## src/rtl/ifetch_queue.sv

```systemverilog
// Instruction fetch queue: circular FIFO of {pc, instr} fed from a ROM, with redirect flush. Optional macro: IFQ_BYPASS_EN.
// Latency: fetch to inst_valid is 1 cycle when empty (0 cycles with IFQ_BYPASS_EN).
// Backpressure: inst_ready=0 holds the head; fetching stalls when full unless a pop frees a slot the same cycle.
module ifetch_queue #(
    parameter int          DEPTH    = 4,
    parameter logic [31:0] RESET_PC = 32'h0000_0000
) (
    input  logic        clk,
    input  logic        rst,
    output logic        en_fetch,
    output logic [31:0] PC,
    input  logic [31:0] instruction,
    input  logic        redirect,
    input  logic [31:0] redirect_pc,
    output logic        inst_valid,
    output logic [31:0] inst_out,
    output logic [31:0] inst_pc,
    input  logic        inst_ready,
    output logic [3:0]  count
);

    localparam int         PW      = $clog2(DEPTH);
    localparam logic [3:0] DEPTH_C = 4'(DEPTH);

    typedef enum logic [1:0] {S_IDLE, S_RUN, S_FLUSH} state_t;

    state_t          r_state;
    state_t          w_state_nxt;
    logic [31:0]     r_pc;
    logic [3:0]      r_count;
    logic [PW-1:0]   r_head;
    logic [PW-1:0]   r_tail;
    logic [31:0]     r_mem_pc  [DEPTH];
    logic [31:0]     r_mem_ins [DEPTH];

    logic            w_empty;
    logic            w_full;
    logic            w_fetch_ok;
    logic            w_pop_q;
    logic            w_bypass;
    logic            w_write;

    function automatic logic [PW-1:0] f_inc(input logic [PW-1:0] p);
        return (p == PW'(DEPTH - 1)) ? '0 : p + PW'(1);
    endfunction

    always_comb begin
        w_state_nxt = r_state;
        case (r_state)
            S_IDLE:  w_state_nxt = S_RUN;
            S_RUN:   w_state_nxt = S_RUN;
            S_FLUSH: w_state_nxt = S_RUN;
            default: w_state_nxt = S_IDLE;
        endcase
        if (redirect) w_state_nxt = S_FLUSH;
    end

    always_comb begin
        w_empty    = (r_count == 4'd0);
        w_full     = (r_count == DEPTH_C);
        w_fetch_ok = (r_state == S_RUN) && !redirect && !rst;
        // w_pop_q covers stored entries only; a bypassed entry never reaches the array
        w_pop_q    = !w_empty && !redirect && !rst && inst_ready;
        en_fetch   = w_fetch_ok && (!w_full || w_pop_q);
`ifdef IFQ_BYPASS_EN
        w_bypass   = en_fetch && w_empty;
`else
        w_bypass   = 1'b0;
`endif
        w_write    = en_fetch && !(w_bypass && inst_ready);
        inst_valid = (!w_empty && !redirect && !rst) || w_bypass;
        if (w_bypass) begin
            inst_out = instruction;
            inst_pc  = r_pc;
        end else if (rst || w_empty) begin
            inst_out = 32'h0;
            inst_pc  = 32'h0;
        end else begin
            inst_out = r_mem_ins[r_head];
            inst_pc  = r_mem_pc[r_head];
        end
        PC    = rst ? RESET_PC : r_pc;
        count = rst ? 4'd0 : r_count;
    end

    always_ff @(posedge clk) begin
        if (rst) begin
            r_state <= S_IDLE;
            r_pc    <= RESET_PC;
            r_count <= 4'd0;
            r_head  <= '0;
            r_tail  <= '0;
        end else begin
            r_state <= w_state_nxt;
            if (redirect) begin
                r_pc    <= redirect_pc;
                r_count <= 4'd0;
                r_head  <= '0;
                r_tail  <= '0;
            end else begin
                if (en_fetch) r_pc   <= r_pc + 32'd4;
                if (w_write)  r_tail <= f_inc(r_tail);
                if (w_pop_q)  r_head <= f_inc(r_head);
                r_count <= r_count + {3'b000, w_write} - {3'b000, w_pop_q};
            end
        end
    end

    always_ff @(posedge clk) begin
        if (w_write) begin
            r_mem_pc[r_tail]  <= r_pc;
            r_mem_ins[r_tail] <= instruction;
        end
    end

endmodule
```

## config.mk

```make
export PLATFORM = asap7
export DESIGN_NAME = ifetch_queue
export DESIGN_NICKNAME = d
export VERILOG_FILES = /design/src/rtl/ifetch_queue.sv
export SDC_FILE = /design/constraint.sdc
export NUM_CORES = 1
export LEC_CHECK = 0
export ABC_AREA = 1
export BUFFER_PORTS_ARGS = -buffer_cell BUFx4_ASAP7_75t_R
export CORE_ASPECT_RATIO = 1.2
export CORE_MARGIN = 2
export CORE_UTILIZATION = 30
export CORNER = TC
export DETAILED_ROUTE_END_ITERATION = 7
export PLACE_DENSITY = 0.53
export SLEW_MARGIN = 40
export SYNTH_ARGS = -nofsm -noshare
export SYNTH_HDL_FRONTEND = slang
export SYNTH_SLANG_ARGS = --single-unit
```

## constraint.sdc

```tcl
# times in ps, capacitances in fF
create_clock -name clk -period 406 [get_ports clk]
set_clock_uncertainty 20 [all_clocks]
set_input_delay 81.2 -clock clk [delete_from_list [all_inputs] [get_ports clk]]
set_output_delay 81.2 -clock clk [all_outputs]
set_load 0.5 [all_outputs]
```

==> results of run 1 <==
==> layout make-up <==
class | instances | share of cell area
multi-input combinational | 1095 | 0.426
inverter | 59 | 0.0115
timing repair buffer | 294 | 0.141
sequential | 300 | 0.362
clock inverter | 7 | 0.00271
clock buffer | 26 | 0.0308
tap | 210 | 0.0253
timing repair inverter | 1 | 0.000241
==> cells in the final DEF (no fill, tap or decap), types with 17 or more instances in the layout <==
cell and n:
AO21x1 507, AO21x2 21, AOI21x1 97, BUFx16f 17
BUFx2 38, BUFx3 34, BUFx4 117, BUFx4f 59
BUFx6f 27, DFFHQNx1 297, INVx1 55, NAND2x1 24
NOR2x1 325
==> sequential cells by signal, indices dropped and copies added, names as in the netlist, named ones only <==
signal	flops
r_state	2
r_mem_pc	128
r_tail	2
r_pc	32
r_count	4
r_mem_ins	128
r_head	2
==> kinds of logic (layout without fill, tap and decap cells) <==
group,count (synthesis),count (layout),synth area share
AO/OA/AOI/OAI,681,681,0.316
AND/OR/NAND/NOR,407,407,0.180
flip-flops,300,300,0.426
buffers and inverters,183,387,0.0728
XOR/XNOR,6,6,0.00469
adder cells (fa/ha/maj),1,1,0.000994
==> through the flow <==
stage | worst slack (ps) | cell area, um2
floorplan | 38.5 | 205
global placement | 17.5 | 224
detailed placement | 12.5 | 224
CTS | -31.1 | 237
global route | -43.0 | 242
finish | -30.6 | 242
==> how the worst max path moves through the flow <==
stage | end | slack [ps] | depth (start not counted)
6_report | inst_pc[24] | -31 | 7
3_3_place_gp | r_mem_ins[3][16] | 18 | 9
5_1_grt | inst_pc[18] | -43 | 8
2_1_floorplan | r_count[2] | 38 | 12
4_1_cts | inst_out[3] | -31 | 6
3_5_place_dp | r_mem_ins[3][20] | 12 | 10
==> timing repair <==
item,in CTS,in global routing
resized for setup,57,79
setup endpoints to repair,65,65
endpoints found under the hold margin,58,10
pin swaps,5,55
setup buffers,8,17
hold buffers,32,4
gates cloned,4,9
==> critical path: cells and delay by family (launching register included) <==
family	cells	cell delay (ps)
flip-flops	1	82
buffers and inverters	4	98
AO/OA/AOI/OAI	3	55
==> layer usage <==
metal / global-route usage / vias up / routed length [um] / part of all wire
M1: - / 5704 / - / -
M2: 0.159 / 7791 / 2300 / 0.44
M3: 0.125 / 593 / 2380 / 0.46
M4: 0.0196 / 109 / 405 / 0.078
M5: 0.0107 / 0 / 107 / 0.021
M6: 0 / 0 / 0 / 0
M7: 0 / - / 0 / 0
==> power groups by stage <==
stage | clock, W | sequential, W | combinational, W
after detailed placement | 0 | 0.00104 | 0.000266
after global routing | 0.000768 | 0.00102 | 0.000286
after global placement | 0 | 0.00104 | 0.000265
after CTS | 0.000742 | 0.00102 | 0.000273
final | 0.000730 | 0.00102 | 0.000272
after floorplan | 0 | 0.00104 | 0.000221
==> summary.txt, run 1 <==
Setup path
  – CP arrival: 335 ps
  – Crit-path max FO: 24
  – Endpoint type of the worst setup path: primary output
  – Crit path kind: reg2out
  – Flop2flop setup slack: 48 ps
  – R2R depth: 9
  – Req. time, crit path: 305 ps
  – Crit-path cells: BUFx6f > INVx8 > BUFx6f > AO21x1 > AO21x1 > AOI21x1 > BUFx4
  – FF-to-FF End: r_mem_ins[3][24]
  – Crit path largest cell delay: 82 ps
  – CP max stage cell: DFFHQNx3
  – CP Launch Type: flip-flop
  – R2r startpoint: r_count[2]

Clock tree
  – Clk slew on worst S/H paths: 17 ps
  – TritonCTS clock tree: built
  – H-tree Lvls: 1
  – Worst-case clock buffer depth: 3
  – Worst-skew pair later-pin latency: 89 ps
  – CTS Buf Count: 19
  – Clk root buf: BUFx8
  – Total clock sinks: 300

Timing
  – Final setup fails: 63
  – Hold_ws: 4.92 ps
  – Slack of the critical path: -30.6 ps
  – RSZ-0062 raised after global routing: true
  – Total Neg Setup Slack: -1330 ps
  – Max Transition Viols Final: 0
  – Hold Vio Cnt, Final: 0
  – Fin crit share: 1.08
  – Slew @ Worst Pin: 159 ps
  – Final Critical Period: 437 ps
  – Fmax: 2290 MHz
  – Max-Slew Margin vs Limit: 0.503

Yosys
  – Most common cell in the netlist: AO21x1
  – Top post-synthesis cells by area: DFFHQNx1 43%, AO21x1 22%, NOR2x1 14%
  – Ys async rst share: 0
  – Primary FF master, synth: DFFHQNx1
  – Synth top area share: 0.426
  – Sequential share of the synthesized area: 0.426
  – Seq cells post-synth: 300
  – Post-synthesis net count: 1647
  – Syn avg cell area: 0.130 um2
  – Post-Syn Area: 205 um2
  – Unique cell type count in the Yosys netlist: 33
  – Synth Warn #: 1
  – Post-synth top cells: 508 x AO21x1, 325 x NOR2x1, 300 x DFFHQNx1
  – Mapped Cells: 1578
  – Dominant cell type by area after synthesis: DFFHQNx1

GRT
  – First-pass GRT wire length: 7.57 mm
  – Overall Global Routing Usage: 0.0647
  – Vias in the first global route: 12900
  – Grt total ovfl: 0
  – Largest net degree at the start of global routing: 67

Final layout
  – FF+latch area: 87.5 um2
  – Fillers: 3095
  – Multi-input logic area: 103 um2
  – Area grow syn2layout: 17.7%
  – Number of diodes: 0
  – Fin nets: 1839
  – Final core utilization: 0.358
  – Final Non-Filler Cells: 1992
  – Share of layout cells above drive strength 1: 0.224

Floorplan
  – Die height: 32.7 um
  – Num ports: 170
  – Initial core utilization: 0.304
  – Placeable Area: 675 um2
  – Die X: 27.9 um
  – Rows: 105
  – Die footprint: 910 um2

Place
  – Buffers on Ports: 169
  – Placed instance count: 1888
  – Placer's final routability congestion estimate: 0.535
  – Dpl hpwl: 3.37 mm

Power
  – Share of power burned in registers: 0.503
  – Switch Pwr: 0.000486 W
  – Sw frac: 0.241
  – PD cells: 8350 mW/mm2
  – P_leak: 249 nW
  – Power Total: 0.00202 W
  – Logic pwr share: 0.135
  – Pint: 0.00153 W
  – Clock share of power: 0.362
  – Maximum vdd drop: 0.00319 V

Detailed routing
  – Drt pass-1 iters: 4
  – Via-to-Cell Ratio: 7.13
  – Final wirelength: 5.19 mm
  – DR iter-0 viols: 289
  – ANT nets after route: 0
  – WL/cell: 2.60 um
  – DRC viols: 0
  – Total number of vias: 14200

Min path
  – Min-Delay Endpoint: r_mem_ins[3][3]
  – Hold Path Stages: 2
  – Hold Crit Start: instruction[3]
  – Hold Path Class: in2reg

Run status
  – Failing checks: negative setup slack
  – Status: finished, violations left

Flow run
  – Max-cap violation count: 0
No activity file was read; power rests on OpenSTA's default activity.
==> run 2: changes to the inputs <==
==> constraint.sdc (replaced) <==
# times in ps, capacitances in fF
create_clock -name clk -period 406 [get_ports clk]
set_clock_uncertainty 20 [all_clocks]
set_input_delay 20.3 -clock clk [delete_from_list [all_inputs] [get_ports clk]]
set_output_delay 20.3 -clock clk [all_outputs]
set_load 0.5 [all_outputs]
==> run 2 against run 1 <==
  * Register-to-register slack worse by 42 ps
  * Largest cell class unchanged
  * Count of clock-buffer cells in the layout up 3
  * Sequential share of layout area down 1.7 points
  * Via count up 6.1%
  * Non-clock buffer count up 191
  * The flow now finishes without violations
  * Die area unchanged
  * Routed wire length up 1.3%
  * Worst hold slack better by 0.14 ps
  * Global-route usage about the same
==> summary.txt, run 2 (synthesized netlist as in run 1, its figures left out) <==
Run status
  – Status: finished clean

GRT
  – First-pass GRT wire length: 7.72 mm
  – Vias in the first global route: 14100
  – Overall Global Routing Usage: 0.0650
  – Grt total ovfl: 0
  – Largest net degree at the start of global routing: 75

Setup path
  – CP arrival: 460 ps
  – CP Launch Type: flip-flop
  – Req. time, crit path: 466 ps
  – R2R depth: 8
  – Crit-path max FO: 68
  – Crit path kind: reg2reg
  – Endpoint type of the worst setup path: flip-flop

Place
  – Dpl hpwl: 3.23 mm
  – Placer's final routability congestion estimate: 0.528
  – Dpl cell area: 223 um2
  – Buffers on Ports: 169

Power
  – Clock share of power: 0.353
  – Switch Pwr: 0.000499 W
  – Share of power burned in registers: 0.496
  – Pint: 0.00155 W
  – Logic pwr share: 0.151
  – PD cells: 8070 mW/mm2
  – Maximum vdd drop: 0.00291 V
  – P_leak: 253 nW
  – Power Total: 0.00205 W
  – Sw frac: 0.244

Final layout
  – Commonest non-fill, non-tap cells in the layout: 507 x AO21x1, 325 x NOR2x1, 298 x DFFHQNx1, 268 x BUFx2, 165 x BUFx4
  – Fillers: 3215
  – Post-layout instance area: 254 um2
  – Area grow syn2layout: 23.5%
  – Final core utilization: 0.376
  – Fin nets: 2030
  – Largest regs: r_mem_ins x128, r_mem_pc x128, r_pc x32
  – Leading cell type in the layout, fill and taps excluded: AO21x1
  – Number of diodes: 0
  – Share of layout cells above drive strength 1: 0.300

Clock tree
  – CTS Buf Count: 19
  – Worst-skew pair later-pin latency: 93 ps
  – H-tree Lvls: 1
  – TritonCTS clock tree: built
  – Clk root buf: BUFx8
  – Clk slew on worst S/H paths: 19 ps
  – Worst-case clock buffer depth: 3
  – Total clock sinks: 300

Floorplan
  – Die height: 32.7 um
  – Initial core utilization: 0.304
  – Placeable Area: 675 um2
  – Num ports: 170
  – Die footprint: 910 um2
  – Rows: 105
  – Die X: 27.9 um

Timing
  – Max-Slew Margin vs Limit: 0.424
  – Slew @ Worst Pin: 184 ps
  – RSZ-0062 raised after global routing: true
  – Hold_ws: 5.07 ps
  – Final Critical Period: 400 ps
  – Fmax: 2500 MHz
  – Fin crit share: 0.985
  – Hold Vio Cnt, Final: 0
  – Final setup fails: 0
  – Max Transition Viols Final: 0

Detailed routing
  – ANT nets after route: 0
  – Total number of vias: 15100
  – WL/cell: 2.41 um
  – DR iter-0 viols: 333
  – Drt pass-1 iters: 3
  – Final wirelength: 5.25 mm
  – DRC viols: 0
  – Via-to-Cell Ratio: 6.89

Min path
  – Hold Path Class: in2reg
  – Hold Path Stages: 7

Flow run
  – Max-cap violation count: 0
## run 2: cell count changes in the layout (fill, tap and decap cells not counted), moves of 3 or more
cell     delta
BUFx12f    -12
BUFx16f     +3
BUFx2     +230
BUFx3      -16
BUFx4      +48
BUFx4f     -50
BUFx6f     -12
## run 2: what timing repair did
| action | CTS | global route |
|---|---|---|
| gates resized for setup | 5 | 24 |
| setup endpoints to repair | 52 | 129 |
| setup buffers | 2 | 10 |
| pin swaps | 1 | 6 |
| endpoints found under the hold margin | 172 | 0 |
| hold buffers | 264 | 0 |
| gates cloned | 0 | 7 |
## run 2: final cells by class
cell class,count,area [um2],share of cell area
Multi-Input combinational cell,1095,103,0.406
Sequential cell,300,87.5,0.345
Timing Repair Buffer,485,45.8,0.180
Clock buffer,29,7.38,0.0291
Tap cell,210,6.12,0.0242
Inverter,59,2.74,0.0108
Clock inverter,5,1.02,0.00403
Timing Repair inverter,1,0.0875,0.000345
## run 2: power by group through the flow
stage / combinational, W / sequential [W] / clock, W
5_1_grt: 0.000325 / 0.00102 / 0.000759
2_1_floorplan: 0.000221 / 0.00104 / 0
6_report: 0.000309 / 0.00102 / 0.000723
3_5_place_dp: 0.000264 / 0.00104 / 0
3_3_place_gp: 0.000263 / 0.00104 / 0
4_1_cts: 0.000309 / 0.00102 / 0.000734
## run 2: worst paths after layout
check                       start              end  slack (ps)
hold / removal    redirect_pc[29]         r_pc[29]           5
hold reg to reg        r_state[1]       r_state[0]          42
setup / recovery       r_count[0]  r_mem_ins[2][6]           6
setup reg to reg       r_count[0]  r_mem_ins[2][6]           6
## run 2: metal layers
layer | vias to the layer above | wire [um] | track usage
M1 | 6087 | - | -
M2 | 8249 | 2270 | 0.154
M3 | 599 | 2500 | 0.132
M4 | 120 | 367 | 0.0162
M5 | 2 | 118 | 0.0121
M6 | 0 | 0 | 0
M7 | - | 0 | 0
## run 2: per-stage QoR
step                TNS [ps]  worst slack (ps)  cells
detailed placement         0              19.3   1867
CTS                    -1.84             -1.44   2167
finish                     0              6.19   2184
floorplan                  0              59.1   1578
global route           -1.72             -1.45   2184
global placement           0              21.5   1865
## run 2: worst max-delay path: stages (launching register included)
cell and delay (ps):
DFFHQNx1 66, AND2x2 37, AOI21x1 21, NAND2x2 19, AOI21x1 35, AND3x2 50
BUFx24 33, NOR2x1 27, AO21x1 26
